[config.mk]
export PLATFORM = ihp-sg13g2
export DESIGN_NAME = ir_prefetch_queue
export DESIGN_NICKNAME = d
export VERILOG_FILES = /design/src/rtl/ir_prefetch_queue.sv
export SDC_FILE = /design/constraint.sdc
export NUM_CORES = 1
export LEC_CHECK = 0
export ABC_AREA = 1
export BUFFER_PORTS_ARGS = -buffer_cell sg13g2_buf_2
export CORE_MARGIN = 20
export CORE_UTILIZATION = 40
export CTS_BUF_LIST = sg13g2_buf_8 sg13g2_buf_16
export DETAILED_ROUTE_END_ITERATION = 12
export PLACE_DENSITY_LB_ADDON = 0.3
export SYNTH_ARGS = -nofsm -noshare
export SYNTH_HDL_FRONTEND = slang
export SYNTH_SLANG_ARGS = --single-unit
[constraint.sdc]
create_clock -name clk -period 1.5 [get_ports clk]
set_input_delay 0 -clock clk [delete_from_list [all_inputs] [get_ports clk]]
set_output_delay 0 -clock clk [all_outputs]
set_load 0.01 [all_outputs]
[src/rtl/ir_prefetch_queue.sv]
// Instruction register fed by a DEPTH-entry prefetch FIFO, split into opcode/operand fields.
// Latency: a pushed word is loadable on the next edge; LOAD updates DATA_OUT on the same edge.
// Backpressure: FETCH_READY drops when the FIFO is full; LOAD on an empty FIFO raises STALL.
module ir_prefetch_queue #(
   parameter int WIDTH     = 12,
   parameter int OPC_WIDTH = 4,
   parameter int DEPTH     = 4
) (
   input  logic                         clk,
   input  logic                         REST,
   input  logic [WIDTH-1:0]             FETCH_DATA,
   input  logic                         FETCH_VALID,
   output logic                         FETCH_READY,
   input  logic                         LOAD,
   input  logic                         FLUSH,
   output logic [WIDTH-1:0]             DATA_OUT,
   output logic [OPC_WIDTH-1:0]         OPCODE,
   output logic [WIDTH-OPC_WIDTH-1:0]   OPERAND,
   output logic                         IR_VALID,
   output logic                         STALL,
   output logic [$clog2(DEPTH+1)-1:0]   COUNT
);

   localparam int PW = $clog2(DEPTH);
   localparam int CW = $clog2(DEPTH + 1);
   localparam logic [CW-1:0] FULL_COUNT = CW'(DEPTH);

   logic [WIDTH-1:0] mem [DEPTH];
   logic [PW-1:0]    wptr_q;
   logic [PW-1:0]    rptr_q;
   logic [CW-1:0]    count_q;
   logic [WIDTH-1:0] ir_q;
   logic             ir_valid_q;

   logic             push;
   logic             pop;
   logic             empty;

   // Handshake qualifiers; FLUSH overrides both push and pop in the same cycle.
   always_comb begin
      empty       = (count_q == '0);
      FETCH_READY = (count_q < FULL_COUNT);
      push        = FETCH_VALID && FETCH_READY && !FLUSH;
      pop         = LOAD && !empty && !FLUSH;
      STALL       = LOAD && empty && !FLUSH;
   end

   // Storage array write; contents are left stale on reset/flush since the pointers hide them.
   always_ff @(posedge clk) begin
      if (push) begin
         mem[wptr_q] <= FETCH_DATA;
      end
   end

   // Pointer and occupancy bookkeeping; simultaneous push and pop leaves the count unchanged.
   always_ff @(posedge clk or negedge REST) begin
      if (!REST) begin
         wptr_q  <= '0;
         rptr_q  <= '0;
         count_q <= '0;
      end else if (FLUSH) begin
         wptr_q  <= '0;
         rptr_q  <= '0;
         count_q <= '0;
      end else begin
         if (push) begin
            wptr_q <= wptr_q + PW'(1);
         end
         if (pop) begin
            rptr_q <= rptr_q + PW'(1);
         end
         case ({push, pop})
            2'b10:   count_q <= count_q + CW'(1);
            2'b01:   count_q <= count_q - CW'(1);
            default: count_q <= count_q;
         endcase
      end
   end

   // Instruction register: loads the FIFO head on a pop, invalidates on a stalled LOAD or FLUSH.
   always_ff @(posedge clk or negedge REST) begin
      if (!REST) begin
         ir_q       <= '0;
         ir_valid_q <= 1'b0;
      end else if (FLUSH) begin
         ir_q       <= '0;
         ir_valid_q <= 1'b0;
      end else if (pop) begin
         ir_q       <= mem[rptr_q];
         ir_valid_q <= 1'b1;
      end else if (LOAD) begin
         ir_valid_q <= 1'b0;
      end
   end

   // Decoder-facing field split of the instruction register.
   always_comb begin
      DATA_OUT = ir_q;
      OPCODE   = ir_q[WIDTH-1 -: OPC_WIDTH];
      OPERAND  = ir_q[WIDTH-OPC_WIDTH-1:0];
      IR_VALID = ir_valid_q;
      COUNT    = count_q;
   end

endmodule

[ihp-sg13g2_excerpts/config.mk]
# Excerpt of ihp-sg13g2/config.mk
# A value set with ?= is a default, which the design's own settings replace.
export DONT_USE_CELLS += \
sg13g2_lgcp_1 \
sg13g2_sighold \
sg13g2_slgcp_1 \
sg13g2_dfrbp_2
export IO_PLACER_V ?= Metal2
export IO_PLACER_H ?= Metal3
export MIN_ROUTING_LAYER    ?= Metal2
export MAX_ROUTING_LAYER    ?= Metal5
[ihp-sg13g2_excerpts/tech.lef]
# Excerpt of ihp-sg13g2/lef/sg13g2_tech.lef
LAYER Metal1
  TYPE ROUTING ;
  DIRECTION HORIZONTAL ;
  PITCH 0.42 ;
  WIDTH 0.16 ;
END Metal1
LAYER Metal2
  TYPE ROUTING ;
  DIRECTION VERTICAL ;
  PITCH 0.48 ;
  WIDTH 0.20 ;
END Metal2
LAYER Metal3
  TYPE ROUTING ;
  DIRECTION HORIZONTAL ;
  PITCH 0.42 ;
  WIDTH 0.20 ;
END Metal3
LAYER Metal4
  TYPE ROUTING ;
  DIRECTION VERTICAL ;
  PITCH 0.48 ;
  WIDTH 0.20 ;
END Metal4
LAYER Metal5
  TYPE ROUTING ;
  DIRECTION HORIZONTAL ;
  PITCH 0.42 ;
  WIDTH 0.20 ;
END Metal5
# Excerpt of ihp-sg13g2/lef/sg13g2_stdcell.lef
SITE CoreSite
  CLASS CORE ;
  SIZE 0.48 BY 3.78 ;
END CoreSite
[ihp-sg13g2_excerpts/setRC.tcl]
# Excerpt of ihp-sg13g2/setRC.tcl
# Resistance in kohm and capacitance in pF, per um of wire. Final timing uses extracted values instead.
set_layer_rc -layer Metal2 -resistance 2.53519E-03 -capacitance 1.69121E-04
set_layer_rc -layer Metal3 -resistance 1.54329E-03 -capacitance 1.82832E-04
set_layer_rc -layer Metal4 -resistance 6.31424E-04 -capacitance 1.66454E-04
set_layer_rc -layer Metal5 -resistance 6.84051E-04 -capacitance 8.57431E-05
set_wire_rc -signal -resistance 2.07259E-03 -capacitance 1.73072E-04
set_wire_rc -clock -resistance 2.48603E-03 -capacitance 1.44812E-04
[ihp-sg13g2_excerpts/cells.lib]
/* An excerpt, not the whole library; the values are those that the flow read. Cells: for some kinds
   of gate, the type with the most total area after synthesis of the first run. Some cells of the
   worst setup path after layout of the first run are included. Delay tables are given for some arcs
   of that path, cut to the rows and columns near its slews and loads. Other cells, attributes and
   tables are omitted. */
/* ihp-sg13g2/lib/sg13g2_stdcell_typ_1p20V_25C.lib */
library (sg13g2_stdcell_typ_1p20V_25C) {
  delay_model : table_lookup;
  capacitive_load_unit (1,pf);
  leakage_power_unit : "1pW";
  time_unit : "1ns";
  voltage_unit : "1V";
  nom_temperature : 25;
  nom_voltage : 1.2;
  operating_conditions (sg13g2_stdcell_typ_1p20V_25C) {
    process : 1;
    temperature : 25;
    voltage : 1.2;
  }
  lu_table_template (TIMING_DELAY_7x7ds1) {
    variable_1 : input_net_transition;
    variable_2 : total_output_net_capacitance;
  }
  cell (sg13g2_a21oi_1) {
    area : 9.072;
    cell_leakage_power : 114.477;
    pin (Y) {
      direction : "output";
      function : "!((A1*A2)+B1)";
    }
    pin (A1) {
      direction : "input";
      capacitance : 0.00301392;
      rise_capacitance : 0.00298592;
      fall_capacitance : 0.00304192;
    }
    pin (A2) {
      direction : "input";
      capacitance : 0.00304949;
      rise_capacitance : 0.00309582;
      fall_capacitance : 0.00300316;
    }
    pin (B1) {
      direction : "input";
      capacitance : 0.00287829;
      rise_capacitance : 0.0029488;
      fall_capacitance : 0.00280779;
    }
  }
  cell (sg13g2_buf_1) {
    area : 7.2576;
    pin (X) {
      direction : "output";
      function : "A";
      timing () {
        related_pin : "A";
        timing_sense : positive_unate;
        timing_type : combinational;
        cell_rise (TIMING_DELAY_7x7ds1) {
          index_1 ("0.0186, 0.0966, 0.174");
          index_2 ("0.0234, 0.039");
          values ( \
            "0.115315, 0.158891", \
            "0.149228, 0.192875", \
            "0.170779, 0.214343" \
          );
        }
      }
    }
    pin (A) {
      direction : "input";
      capacitance : 0.00226339;
      rise_capacitance : 0.00229273;
      fall_capacitance : 0.00223405;
    }
  }
  cell (sg13g2_dfrbpq_1) {
    area : 48.9888;
    cell_leakage_power : 510.516;
    pin (Q) {
      direction : "output";
      function : "IQ";
      timing () {
        related_pin : "CLK";
        timing_sense : non_unate;
        timing_type : rising_edge;
        cell_rise (TIMING_DELAY_7x7ds1) {
          index_1 ("0.0186, 0.0966");
          index_2 ("0.0234, 0.039, 0.0648");
          values ( \
            "0.221556, 0.264872, 0.336742", \
            "0.259702, 0.303134, 0.374646" \
          );
        }
      }
    }
    pin (CLK) {
      direction : "input";
      capacitance : 0.00276968;
      rise_capacitance : 0.00296935;
      fall_capacitance : 0.00253673;
    }
    pin (D) {
      direction : "input";
      capacitance : 0.00141962;
      rise_capacitance : 0.00140953;
      fall_capacitance : 0.00142972;
    }
    pin (RESET_B) {
      direction : "input";
      capacitance : 0.00508666;
      rise_capacitance : 0.00509659;
      fall_capacitance : 0.00507838;
    }
    ff (IQ,IQN) {
      clear : "RESET_B'";
      clocked_on : "CLK";
      next_state : "D";
    }
  }
  cell (sg13g2_inv_1) {
    area : 5.4432;
    cell_leakage_power : 63.0032;
    pin (Y) {
      direction : "output";
      function : "!(A)";
    }
    pin (A) {
      direction : "input";
      capacitance : 0.00286745;
      rise_capacitance : 0.0029192;
      fall_capacitance : 0.00281571;
    }
  }
  cell (sg13g2_inv_2) {
    area : 7.2576;
    pin (Y) {
      direction : "output";
      function : "!(A)";
      timing () {
        related_pin : "A";
        timing_sense : negative_unate;
        timing_type : combinational;
        cell_rise (TIMING_DELAY_7x7ds1) {
          index_1 ("0.0966, 0.174, 0.3294");
          index_2 ("0.001, 0.0468, 0.078");
          values ( \
            "0.0336635, 0.126716, 0.171697", \
            "0.0413265, 0.160105, 0.210484", \
            "0.0504743, 0.212087, 0.275556" \
          );
        }
      }
    }
    pin (A) {
      direction : "input";
      capacitance : 0.00567488;
      rise_capacitance : 0.0057764;
      fall_capacitance : 0.00557335;
    }
  }
  cell (sg13g2_nand2_1) {
    area : 7.2576;
    cell_leakage_power : 81.2456;
    pin (Y) {
      direction : "output";
      function : "!(A*B)";
      timing () {
        related_pin : "A";
        timing_sense : negative_unate;
        timing_type : combinational;
        cell_fall (TIMING_DELAY_7x7ds1) {
          index_1 ("0.0186, 0.0966");
          index_2 ("0.001, 0.0234");
          values ( \
            "0.0301493, 0.124142", \
            "0.0529312, 0.165599" \
          );
        }
      }
      timing () {
        related_pin : "B";
        timing_sense : negative_unate;
        timing_type : combinational;
        cell_fall (TIMING_DELAY_7x7ds1) {
          index_1 ("0.0966, 0.174");
          index_2 ("0.001, 0.0234");
          values ( \
            "0.0596944, 0.16506", \
            "0.0739712, 0.196359" \
          );
        }
      }
    }
    pin (A) {
      direction : "input";
      capacitance : 0.00288593;
      rise_capacitance : 0.00292764;
      fall_capacitance : 0.00284422;
    }
    pin (B) {
      direction : "input";
      capacitance : 0.00297812;
      rise_capacitance : 0.00309603;
      fall_capacitance : 0.0028602;
    }
  }
  cell (sg13g2_nor2_2) {
    area : 10.8864;
    pin (Y) {
      direction : "output";
      function : "!(A+B)";
      timing () {
        related_pin : "B";
        timing_sense : negative_unate;
        timing_type : combinational;
        cell_fall (TIMING_DELAY_7x7ds1) {
          index_1 ("0.0186, 0.0966, 0.174, 0.3294");
          index_2 ("0.001, 0.0234");
          values ( \
            "0.0197571, 0.0476104", \
            "0.0386333, 0.0870498", \
            "0.0485818, 0.112864", \
            "0.060578, 0.150354" \
          );
        }
      }
    }
    pin (A) {
      direction : "input";
      capacitance : 0.00580332;
      rise_capacitance : 0.0057576;
      fall_capacitance : 0.00584904;
    }
    pin (B) {
      direction : "input";
      capacitance : 0.00560432;
      rise_capacitance : 0.00575112;
      fall_capacitance : 0.00545751;
    }
  }
  cell (sg13g2_o21ai_1) {
    area : 9.072;
    cell_leakage_power : 126.64;
    pin (Y) {
      direction : "output";
      function : "!((A1+A2)*B1)";
      timing () {
        related_pin : "A2";
        timing_sense : negative_unate;
        timing_type : combinational;
        cell_rise (TIMING_DELAY_7x7ds1) {
          index_1 ("0.0186, 0.0966, 0.174");
          index_2 ("0.001, 0.0234");
          values ( \
            "0.0584838, 0.216364", \
            "0.0878974, 0.251992", \
            "0.108542, 0.286795" \
          );
        }
      }
    }
    pin (A1) {
      direction : "input";
      capacitance : 0.00337155;
      rise_capacitance : 0.00346418;
      fall_capacitance : 0.00327892;
    }
    pin (A2) {
      direction : "input";
      capacitance : 0.0033406;
      rise_capacitance : 0.00352754;
      fall_capacitance : 0.00315366;
    }
    pin (B1) {
      direction : "input";
      capacitance : 0.00320963;
      rise_capacitance : 0.00329962;
      fall_capacitance : 0.00311964;
    }
  }
}
## The excerpt's cells in the synthesized netlist of the first run

Instances and area:

| cell | count | area (um^2) |
|---|---|---|
| dfrbpq_1 | 68 | 3,331.2 |
| o21ai_1 | 76 | 689.5 |
| nand2_1 | 84 | 609.6 |
| a21oi_1 | 29 | 263.1 |
| inv_1 | 32 | 174.2 |
| buf_1 | 18 | 130.6 |
| nor2_2 | 4 | 43.5 |
| inv_2 | 3 | 21.8 |
| types not in the excerpt (14) | 51 | 573.4 |
| all cells | 365 | 5,836.9 |

## Slew, load and delay along the final worst setup path of the first run

Extracted parasitics: loads include the wires, and delays are computed at the effective capacitance, not at the whole load.

| start of the path | value |
|---|---|
| kind | register to register |
| clock arrival at the launching flip-flop | 0.2988 ns |

Arcs:

| cell | timing arc | transitions | wire delay to the input (ns) | slew at the input (ns) | fanout | output load (pF) | arc delay (ns) | output arrival (ns) |
|---|---|---|---|---|---|---|---|---|
| dfrbpq_1 | CLK to Q | rise to rise | 0.0000 | 0.0269 | 7 | 0.0304 | 0.2448 | 0.5436 |
| nor2_2 | B to Y | rise to fall | 0.0002 | 0.1286 | 1 | 0.0074 | 0.0585 | 0.6023 |
| nand2_2 | A to Y | fall to rise | 0.0001 | 0.0378 | 4 | 0.0152 | 0.0473 | 0.6497 |
| nand2_1 | A to Y | rise to fall | 0.0001 | 0.0448 | 4 | 0.0169 | 0.1087 | 0.7586 |
| inv_2 | A to Y | fall to rise | 0.0001 | 0.1115 | 2 | 0.0119 | 0.0583 | 0.8170 |
| buf_1 | A to X | rise to rise | 0.0001 | 0.0458 | 8 | 0.0322 | 0.1516 | 0.9687 |
| buf_1 | A to X | rise to rise | 0.0002 | 0.1369 | 8 | 0.0383 | 0.2015 | 1.1704 |
| nand2_1 | B to Y | rise to fall | 0.0010 | 0.1615 | 1 | 0.0055 | 0.0955 | 1.2669 |
| o21ai_1 | A2 to Y | fall to rise | 0.0001 | 0.0576 | 1 | 0.0056 | 0.1059 | 1.3729 |

| end of the path | value |
|---|---|
| arrival time | 1.3730 ns |
| required time | 1.6643 ns |
| path slack | 0.2914 ns |

==> metrics, run 1 <==
clock sinks=roughly 70; worst endpoint required time=1660 ps; fraction of the mapped netlist area in simple logic gates=15.0%; placed insts=around 450; die footprint=approximately 0.026 mm2; root buf cell=buf_8; setup violators final=0; Clock power frac=31.2%; Power Internal=5.63 mW; number of port buffers=46; initial core utilization=41.3%; post-synthesis sequential area ratio=57.1%; Sw Share=22.9%; actual slew at the worst max-slew pin=271 ps; H-tree Lvls=4; post-synthesis mux area share=0%; x dimension of the die=about 160 um; min Tclk post-route=1210 ps; Post-Route Setup TNS=0 ps; initial antenna violation count=0; syn avg cell area=16.0 um2; Logic pwr share=17.4%; Synth cell types=22; Hold Crit Class=in2reg; type of element capturing the critical path=flip-flop; Most used DFF post-synth=dfrbpq_1; Post-CTS Hold Fix Bufs=16; most common cell after layout, fill and taps aside=nand2_1; wire per inst=21.9 um; main combinational cell family by area after synthesis=compound AO/OA/AOI/OAI gates; FMAX=0.827 GHz; chip height=roughly 160 um; CTS resizes=0; failing checks=max-fanout violations; number of max-cap violations=0; Max FO, Critical Path=8; pins over their fanout limit=1; Worst path slowest cell=dfrbpq_1; clk slew on worst S/H paths=30 ps; violation count after the first detailed-route iteration=just under 80; Power Density=966 mW/mm2; xor/xnor cell area share of the yosys netlist=0%; drt drc=0; cell chain of the critical path=nor2_2, nand2_2, nand2_1, inv_2, buf_1, buf_1, nand2_1, o21ai_1; Lkg Pwr=~460 nW; run status=finished, violations left; complex-gate fraction of the synthesized area=between 10% and 20%; GPL Wtd Cong=0.500; fin crit share=80.6%; Detailed Route WL=between 10000 and 15000 um; delay of the slowest cell on the worst path=240 ps; non-filler cells, final=499; unrepaired setup endpoints after global routing=false; final clock skew=12.8 ps; WP buf/inv=3; Final Hold Viols=0; CP Class=reg2reg; worst rel slew slack=89.2%; crit path launch type=flip-flop; Syn Std Cell Area=0.00584 mm2; vias in the first global route=between 2000 and 3000; most frequent cells in the layout=84 x nand2_1, 76 x o21ai_1, 68 x dfrbpq_1; drt first pass iters=4; CTS tree=built; vias per inst=5.36; HPWL after DPL=8170 um; vias=roughly 2700; Top delay family on crit path=buffers and inverters; I/O pin count=47; share of cells above drive strength 1=15.6%; gr usage total=5.94%; postcts setup bufs=0; Synth Instances=365; Peak supply drop=approximately 23 mV; FF+latch count, synth=68; first-pass GRT wire length=17400 um; Rows=31; n_taps=0; n_diodes=0; Skew-Pair Late Insertion Delay=300 ps; Syn-to-layout area delta=29.5%; Num CTS Buffers=17; Layout Nets=506; Data arrival, critical path=1370 ps; Overflow after GRT=0; largest net degree at the start of global routing=17; Core ar.=approximately 0.014 mm2; Final Slew Violations=0; final antenna-violating net count=0; Max clock buf depth=2; Seq pwr share=about 51%; Net Switching=1.67 mW; Ys Warns=1
## flip-flops by register name, indices dropped and copies added, names as in the netlist
register  cells
rptr_q        2
mem          48
wptr_q        2
IR_VALID      1
DATA_OUT     12
COUNT         3
## path summary, 6_finish.rpt
kind	depth (start not counted)	end	slack, ps	start
max	8	DATA_OUT[8]	290	COUNT[0]
min	3	rptr_q[1]	280	FLUSH
max reg2reg	8	DATA_OUT[8]	290	COUNT[0]
min reg2reg	2	mem[1][0]	290	mem[1][0]
max in group asynchronous	3	DATA_OUT[7]	890	REST
min in group asynchronous	2	DATA_OUT[2]	330	REST
## power by group through the flow
stage	combinational, mW	clock (mW)	sequential (mW)
2_1_floorplan	0.859	0	3.72
3_3_place_gp	1.21	0	3.76
3_5_place_dp	1.25	0	3.77
4_1_cts	1.29	2.30	3.76
5_1_grt	1.45	2.39	3.80
6_report	1.27	2.28	3.75
## area by class of cell
type | instances | area (um2)
tie | 48 | 348
sequential | 68 | 3330
clock inverter | 12 | 65.3
multi-input combinational | 229 | 1980
clock buffer | 17 | 749
fill | 790 | 6560
inverter | 36 | 207
timing repair buffer | 89 | 876
## layer usage
layer / wire (um) / up-vias / global-route usage, %
Metal5: 0 / - / 0
Metal4: 152 / 0 / 0.0879
Metal3: 4980 / 31 / 9.83
Metal2: 5800 / 1202 / 14.3
Metal1: - / 1442 / -
## cell families (layout without fill, tap and decap cells)
logic type,count (synthesis),in the layout
simple gates,112,112
compound gates,117,117
other cells,1,48
flops,68,68
buf+inv,67,154
## tightest hold or removal path: stages
cell and delay, ps:
dlygate4sd3_1 340, buf_2 130, nor3_1 60
## per-stage QoR
| stage | cell area, um2 | total power [mW] | util, % | hold WS (ps) | setup WS [ps] |
|---|---|---|---|---|---|
| floorplan | 6180 | 4.57 | - | 58.7 | 588 |
| global placement | 6480 | 4.97 | 45.9 | 206 | 367 |
| detailed placement | 6480 | 5.02 | 45.9 | 211 | 307 |
| CTS | 7560 | 7.35 | 53.5 | 257 | 294 |
| global route | 7560 | 7.65 | 53.5 | 288 | 158 |
| finish | 7560 | 7.30 | 53.5 | 277 | 291 |
## cell usage after synthesis (2+ instances only)
cell type  number  share of area, %
dfrbpq_1       68                57
nand2b_1        2              0.31
o21ai_1        76                12
nand2_1        84                10
nor2_1          6              0.75
nor2b_1         3              0.47
nand2_2         5              0.93
a21o_1         12               2.6
nand3_1         4              0.62
a21oi_1        29               4.5
inv_1          32               3.0
nor2_2          4              0.75
buf_2           3              0.47
nor3_1          2              0.31
buf_4           9               2.2
inv_2           3              0.37
buf_1          18               2.2
Power figures use the tool's default switching activity.
==> run 2, diff against run 1 <==
--- a/config.mk
+++ b/config.mk
@@ -5,7 +5,7 @@
 export SDC_FILE = /design/constraint.sdc
 export NUM_CORES = 1
 export LEC_CHECK = 0
-export ABC_AREA = 1
+export ABC_AREA = 0
 export BUFFER_PORTS_ARGS = -buffer_cell sg13g2_buf_2
 export CORE_MARGIN = 20
 export CORE_UTILIZATION = 40
==> constraint.sdc (replaced) <==
create_clock -name clk -period 1.24 [get_ports clk]
set_input_delay 0 -clock clk [delete_from_list [all_inputs] [get_ports clk]]
set_output_delay 0 -clock clk [all_outputs]
set_load 0.01 [all_outputs]
==> metrics, run 2 <==
wire per inst=25.1 um (+14%); vias in the first global route=2234 (-21%); Peak supply drop=17.1 mV (-24%); pins over their fanout limit=1 (unchanged); Max FO, Critical Path=6 (-2); HPWL after DPL=6950 um (-15%); Lkg Pwr=437 nW (-5.4%); most common cell after layout, fill and taps aside=dfrbpq_1; Synth cell types=26 (+18%); Core ar.=0.0135 mm2 (-4.4%); post-synthesis sequential area ratio=58.4% (+1.3 points); Ys Warns=1 (unchanged); vias per inst=5.46 (+1.8%); Place WS=113 ps (-195 ps); die footprint=0.0254 mm2 (-1.7%); Worst path slowest cell=buf_1; FF+latch count, synth=68 (unchanged); violation count after the first detailed-route iteration=85 (+9.0%); Num CTS Buffers=17 (unchanged); most common cell in the netlist=dfrbpq_1; worst endpoint required time=1410 ps (-250 ps); clk slew on worst S/H paths=30 ps (about the same); initial antenna violation count=0 (unchanged); first-pass GRT wire length=14600 um (-16%); drt first pass iters=4 (unchanged); Synth Instances=239 (-35%); chip height=159 um (-0.86%); CP Class=reg2reg; run status=finished, violations left; Most flops, register=mem; most frequent cells in the layout=68 x dfrbpq_1, 49 x mux2_1, 49 x buf_2; x dimension of the die=159 um (-0.86%); post-synth top area cell=dfrbpq_1; largest net degree at the start of global routing=17 (unchanged); Syn Std Cell Area=0.00570 mm2 (-2.3%); GPL Wtd Cong=0.524 (+4.7%); min Tclk post-route=1150 ps (-58.5 ps); Metal3 wire length=4270 um (-14%); root buf cell=buf_8; Skew-Pair Late Insertion Delay=290 ps (about the same); clock sinks=68 (unchanged); actual slew at the worst max-slew pin=257 ps (-14.0 ps); Post-Route Setup TNS=0 ps (unchanged); vias=2046 (-24%); Final Hold Viols=0 (unchanged); Data arrival, critical path=1320 ps (-50 ps); max reg flops=48 (unchanged); ranking of synthesized cells by area=dfrbpq_1 58%, mux2_1 16%, mux4_1 8.0%; gr usage total=5.21% (-0.73 points); Yosys top cell area share=58.4% (+1.3 points); Hold Crit Class=in2reg; cell chain of the critical path=nand2b_1, nor4_2, buf_1, mux2_1; final clock skew=10.8 ps (-2.07 ps); n_taps=0 (unchanged); Post-synth top cells=68 x dfrbpq_1, 49 x mux2_1, 27 x nand2_1, 17 x buf_1, 15 x o21ai_1; Final Slew Violations=0 (unchanged); Rows=30 (-3.2%); worst rel slew slack=89.7% (+0.56 points); share of cells above drive strength 1=19.2% (+3.6 points); type of element capturing the critical path=flip-flop; number of port buffers=46 (unchanged); setup violators final=0 (unchanged); crit path launch type=flip-flop; delay of the slowest cell on the worst path=250 ps (about the same); Syn-to-layout area delta=31.0%; I/O pin count=47 (unchanged); CTS tree=built; CTS resizes=0 (unchanged); routed length on Metal4=73 um (-52%); Overflow after GRT=0 (unchanged); Layout Nets=382 (-25%); Max clock buf depth=2 (unchanged); final setup margin=89.9 ps (-201 ps); failing checks=max-fanout violations; fill cell total of the finished layout=698 (-12%); Detailed Route WL=9400 um (-14%); final antenna-violating net count=0 (unchanged); Power Density=963 mW/mm2 (-0.37%); fin crit share=92.7% (+12 points); syn avg cell area=23.9 um2 (+49%); Metal2 Wirelength=5060 um (-13%); unrepaired setup endpoints after global routing=false; Most used DFF post-synth=dfrbpq_1; H-tree Lvls=4 (unchanged); FMAX=0.870 GHz (+5.1%); number of max-cap violations=0 (unchanged); final hold slack=18.0 ps (-259 ps); n_diodes=0 (unchanged); drt drc=0 (unchanged); initial core utilization=42.3% (+0.91 points)
-- run 2: cell count changes after synthesis, moves of 4 or more --
cell / before / now
o21ai_1: 76 / 15
nor2_1: 6 / 2
nor2_2: 4 / 0
nand2b_1: 2 / 7
buf_4: 9 / 1
a21oi_1: 29 / 6
nand2_2: 5 / 0
a21o_1: 12 / 4
nand2_1: 84 / 27
mux2_1: 0 / 49
mux4_1: 0 / 12
inv_1: 32 / 6
-- run 2: path summary, 6_finish.rpt --
path / slack (ps) / endpoint / depth (start not counted) / from
hold reg to reg: 300 / IR_VALID / 2 / IR_VALID
min in group asynchronous: 340 / DATA_OUT[10] / 2 / REST
max in group asynchronous: 570 / DATA_OUT[9] / 3 / REST
hold / removal: 20 / IR_VALID / 4 / LOAD
setup / recovery: 90 / mem[0][3] / 4 / COUNT[2]
setup reg to reg: 90 / mem[0][3] / 4 / COUNT[2]
-- run 2: cell families (layout without fill, tap and decap cells) --
logic type	after synthesis	count (layout)	synth area share, %
AO/OA/AOI/OAI	27	27	4.67
XOR/XNOR	1	1	0.254
buffers and inverters	31	120	5.12
flip-flops	68	68	58.4
multiplexers	61	61	23.6
other	1	48	0.127
AND/OR/NAND/NOR	50	50	7.82
-- run 2: layout make-up --
| type | count | area, um2 | share of cell area [%] |
|---|---|---|---|
| sequential | 68 | 3330 | 44.6 |
| multi-input combinational | 139 | 2070 | 27.7 |
| timing repair buffer | 85 | 875 | 11.7 |
| clock buffer | 17 | 749 | 10.0 |
| tie | 48 | 348 | 4.66 |
| clock inverter | 12 | 65.3 | 0.874 |
| inverter | 6 | 32.7 | 0.437 |
-- run 2: what timing repair did --
action	CTS	global route
setup buffers	0	0
setup endpoints to repair	0	0
hold buffers	15	0
endpoints found under the hold margin	58	0
-- run 2: critical path, delay by kind of cell (launching register included) --
kind	cells	cell delay (ps)
AND/OR/NAND/NOR	2	360
buffers and inverters	1	250
multiplexers	1	210
flip-flops	1	200
-- run 2: metrics by stage --
stage	power (mW)	instance area [um2]	util, %	cells
floorplan	4.25	6050	-	286
global placement	4.45	6420	47.5	331
detailed placement	4.47	6420	47.5	331
CTS	7.26	7480	55.4	375
global route	7.44	7480	55.4	375
finish	7.20	7480	55.4	375
-- run 2: power by group --
group	switching, mW	total (mW)	internal [mW]
clock network	0.778	2.73	1.96
registers	0.169	3.78	3.61
logic	0.240	0.688	0.448
-- run 2: layer usage --
layer   vias up  global-route usage (%)  part of all wire [%]
Metal5        -                       0                     0
Metal4        0                       0                  0.78
Metal3       14                    8.62                    45
Metal2      908                    12.7                    54
Metal1     1124                       -                     -
==> run 3, diff against run 2 <==
--- a/config.mk
+++ b/config.mk
@@ -11,7 +11,6 @@
 export CORE_UTILIZATION = 40
 export CTS_BUF_LIST = sg13g2_buf_8 sg13g2_buf_16
 export DETAILED_ROUTE_END_ITERATION = 12
-export PLACE_DENSITY_LB_ADDON = 0.3
 export SYNTH_ARGS = -nofsm -noshare
 export SYNTH_HDL_FRONTEND = slang
 export SYNTH_SLANG_ARGS = --single-unit
==> metrics, run 3 (synthesized netlist as in run 2, its figures left out) <==
violation count after the first detailed-route iteration=113 (+33%); FMAX=0.902 GHz (+3.7%); drt first pass iters=4 (unchanged); CTS tree=built; worst hold path depth=3 (-1); worst endpoint required time=1410 ps (about the same); min Tclk post-route=1110 ps (-41.3 ps); max reg flops=48 (unchanged); Core ar.=0.0135 mm2 (unchanged); postcts setup bufs=0 (unchanged); number of port buffers=46 (unchanged); Layout Nets=383 (+0.26%); final clock skew=6.19 ps (-4.57 ps); Post-Route Setup TNS=0 ps (unchanged); Peak supply drop=8.70 mV (-49%); actual slew at the worst max-slew pin=255 ps (-1.99 ps); fin crit share=89.4% (-3.3 points); root buf cell=buf_8; cell chain of the critical path=nand2b_1, nor4_2, buf_4, mux2_1; largest net degree at the start of global routing=17 (unchanged); Skew-Pair Late Insertion Delay=290 ps (about the same); Hold Path End=COUNT[0]; vias per inst=5.31 (-2.6%); wire per inst=25.5 um (+1.6%); Hold Crit Class=in2reg; run status=finished, violations left; R2R Path End=mem[2][8]; die footprint=0.0254 mm2 (unchanged); Hold Crit Start=FLUSH; final antenna-violating net count=0 (unchanged); Power Density=959 mW/mm2 (-0.42%); gr usage total=5.32% (+0.12 points); WP buf/inv=1 (unchanged); Worst R2R Path Depth=4 (unchanged); n_taps=0 (unchanged); I/O pin count=47 (unchanged); Detailed Route WL=9580 um (+1.9%); Worst path slowest cell=nor4_2; Final Slew Violations=0 (unchanged); Most flops, register=mem; setup violators final=0 (unchanged); vias=1998 (-2.3%); Data arrival, critical path=1280 ps (-40 ps); share of cells above drive strength 1=19.9% (+0.75 points); Lkg Pwr=432 nW (-1.1%); n_diodes=0 (unchanged); final hold slack=236 ps (+218 ps); vias in the first global route=2229 (-0.22%); Syn-to-layout area delta=31.7%; Num CTS Buffers=17 (unchanged); GPL Wtd Cong=0.520 (-0.67%); Max FO, Critical Path=8 (+2); Rows=30 (unchanged); initial antenna violation count=0 (unchanged); drt drc=0 (unchanged); fill cell total of the finished layout=715 (+2.4%); HPWL after DPL=7050 um (+1.4%); pins over their fanout limit=1 (unchanged); Worst Setup SP=COUNT[2]; first-pass GRT wire length=15100 um (+3.2%); worst rel slew slack=89.8% (about the same); x dimension of the die=159 um (unchanged); reg2reg start=COUNT[2]; number of max-cap violations=0 (unchanged); CTS resizes=0 (unchanged); Top delay family on crit path=simple AND/OR/NAND/NOR gates; type of element capturing the critical path=flip-flop; Max clock buf depth=2 (unchanged); crit path launch type=flip-flop; clk slew on worst S/H paths=30 ps (about the same); CP Class=reg2reg; setup slack, reg-to-reg=130 ps (+40 ps); initial core utilization=42.3% (unchanged); delay of the slowest cell on the worst path=220 ps (-30 ps); failing checks=max-fanout violations; chip height=159 um (unchanged); most common cell after layout, fill and taps aside=dfrbpq_1; most frequent cells in the layout=68 x dfrbpq_1, 49 x mux2_1, 49 x buf_2; H-tree Lvls=4 (unchanged); Overflow after GRT=0 (unchanged); Final Hold Viols=0 (unchanged); unrepaired setup endpoints after global routing=false; clock sinks=68 (unchanged)
run 3: changes by cell type in the layout (fill, tap and decap cells not counted):
cell,delta
buf_1,-3
dlygate4sd3_1,+1
buf_4,+3
run 3: tightest hold or removal path: cells and delay by family:
| family | cells | cell delay, ps |
|---|---|---|
| compound gates | 1 | 40 |
| buf+inv | 2 | 450 |
run 3: per-stage QoR:
step / total power [mW] / util (%) / std cells / setup slack (ps) / cell area (um2)
after floorplan: 4.25 / - / 286 / 170 / 6050
after global placement: 4.46 / 47.7 / 331 / 190 / 6440
after detailed placement: 4.47 / 47.7 / 331 / 160 / 6440
after CTS: 7.27 / 55.7 / 376 / 116 / 7510
after global routing: 7.44 / 55.7 / 376 / 35.9 / 7510
final: 7.20 / 55.7 / 376 / 131 / 7510
run 3: final cells by class:
class                   instances  area (um2)  area share (%)
repair buffers                 86         913            12.1
inverters                       6        32.7           0.435
clock inverters                12        65.3           0.869
tie cells                      48         348            4.64
multi-input cells             139        2070            27.6
flip-flops and latches         68        3330            44.3
clock buffers                  17         749            9.97
run 3: power by group:
part / internal [mW] / switching (mW)
combinational: 0.452 / 0.237
sequential: 3.61 / 0.182
clock: 1.95 / 0.771
run 3: worst max-delay path by stage:
| stage | end | slack [ps] | cells past startpoint |
|---|---|---|---|
| floorplan | mem[0][10] | 170 | 5 |
| global placement | mem[0][10] | 190 | 4 |
| detailed placement | mem[2][4] | 160 | 4 |
| CTS | mem[2][8] | 120 | 4 |
| global route | mem[2][8] | 40 | 4 |
| finish | mem[2][8] | 130 | 4 |
run 3: what timing repair did:
| item | CTS | global route |
|---|---|---|
| hold endpoints to repair | 60 | 0 |
| hold buffers | 16 | 0 |
| endpoints found under the setup margin | 0 | 0 |
run 3: routing by layer:
| layer | track usage [%] | vias up | wire length [um] | part of all wire (%) |
|---|---|---|---|---|
| Metal1 | - | 1129 | - | - |
| Metal4 | 0 | 0 | 33 | 0.34 |
| Metal2 | 13.3 | 859 | 5410 | 56 |
| Metal3 | 8.53 | 10 | 4140 | 43 |
| Metal5 | 0 | - | 0 | 0 |
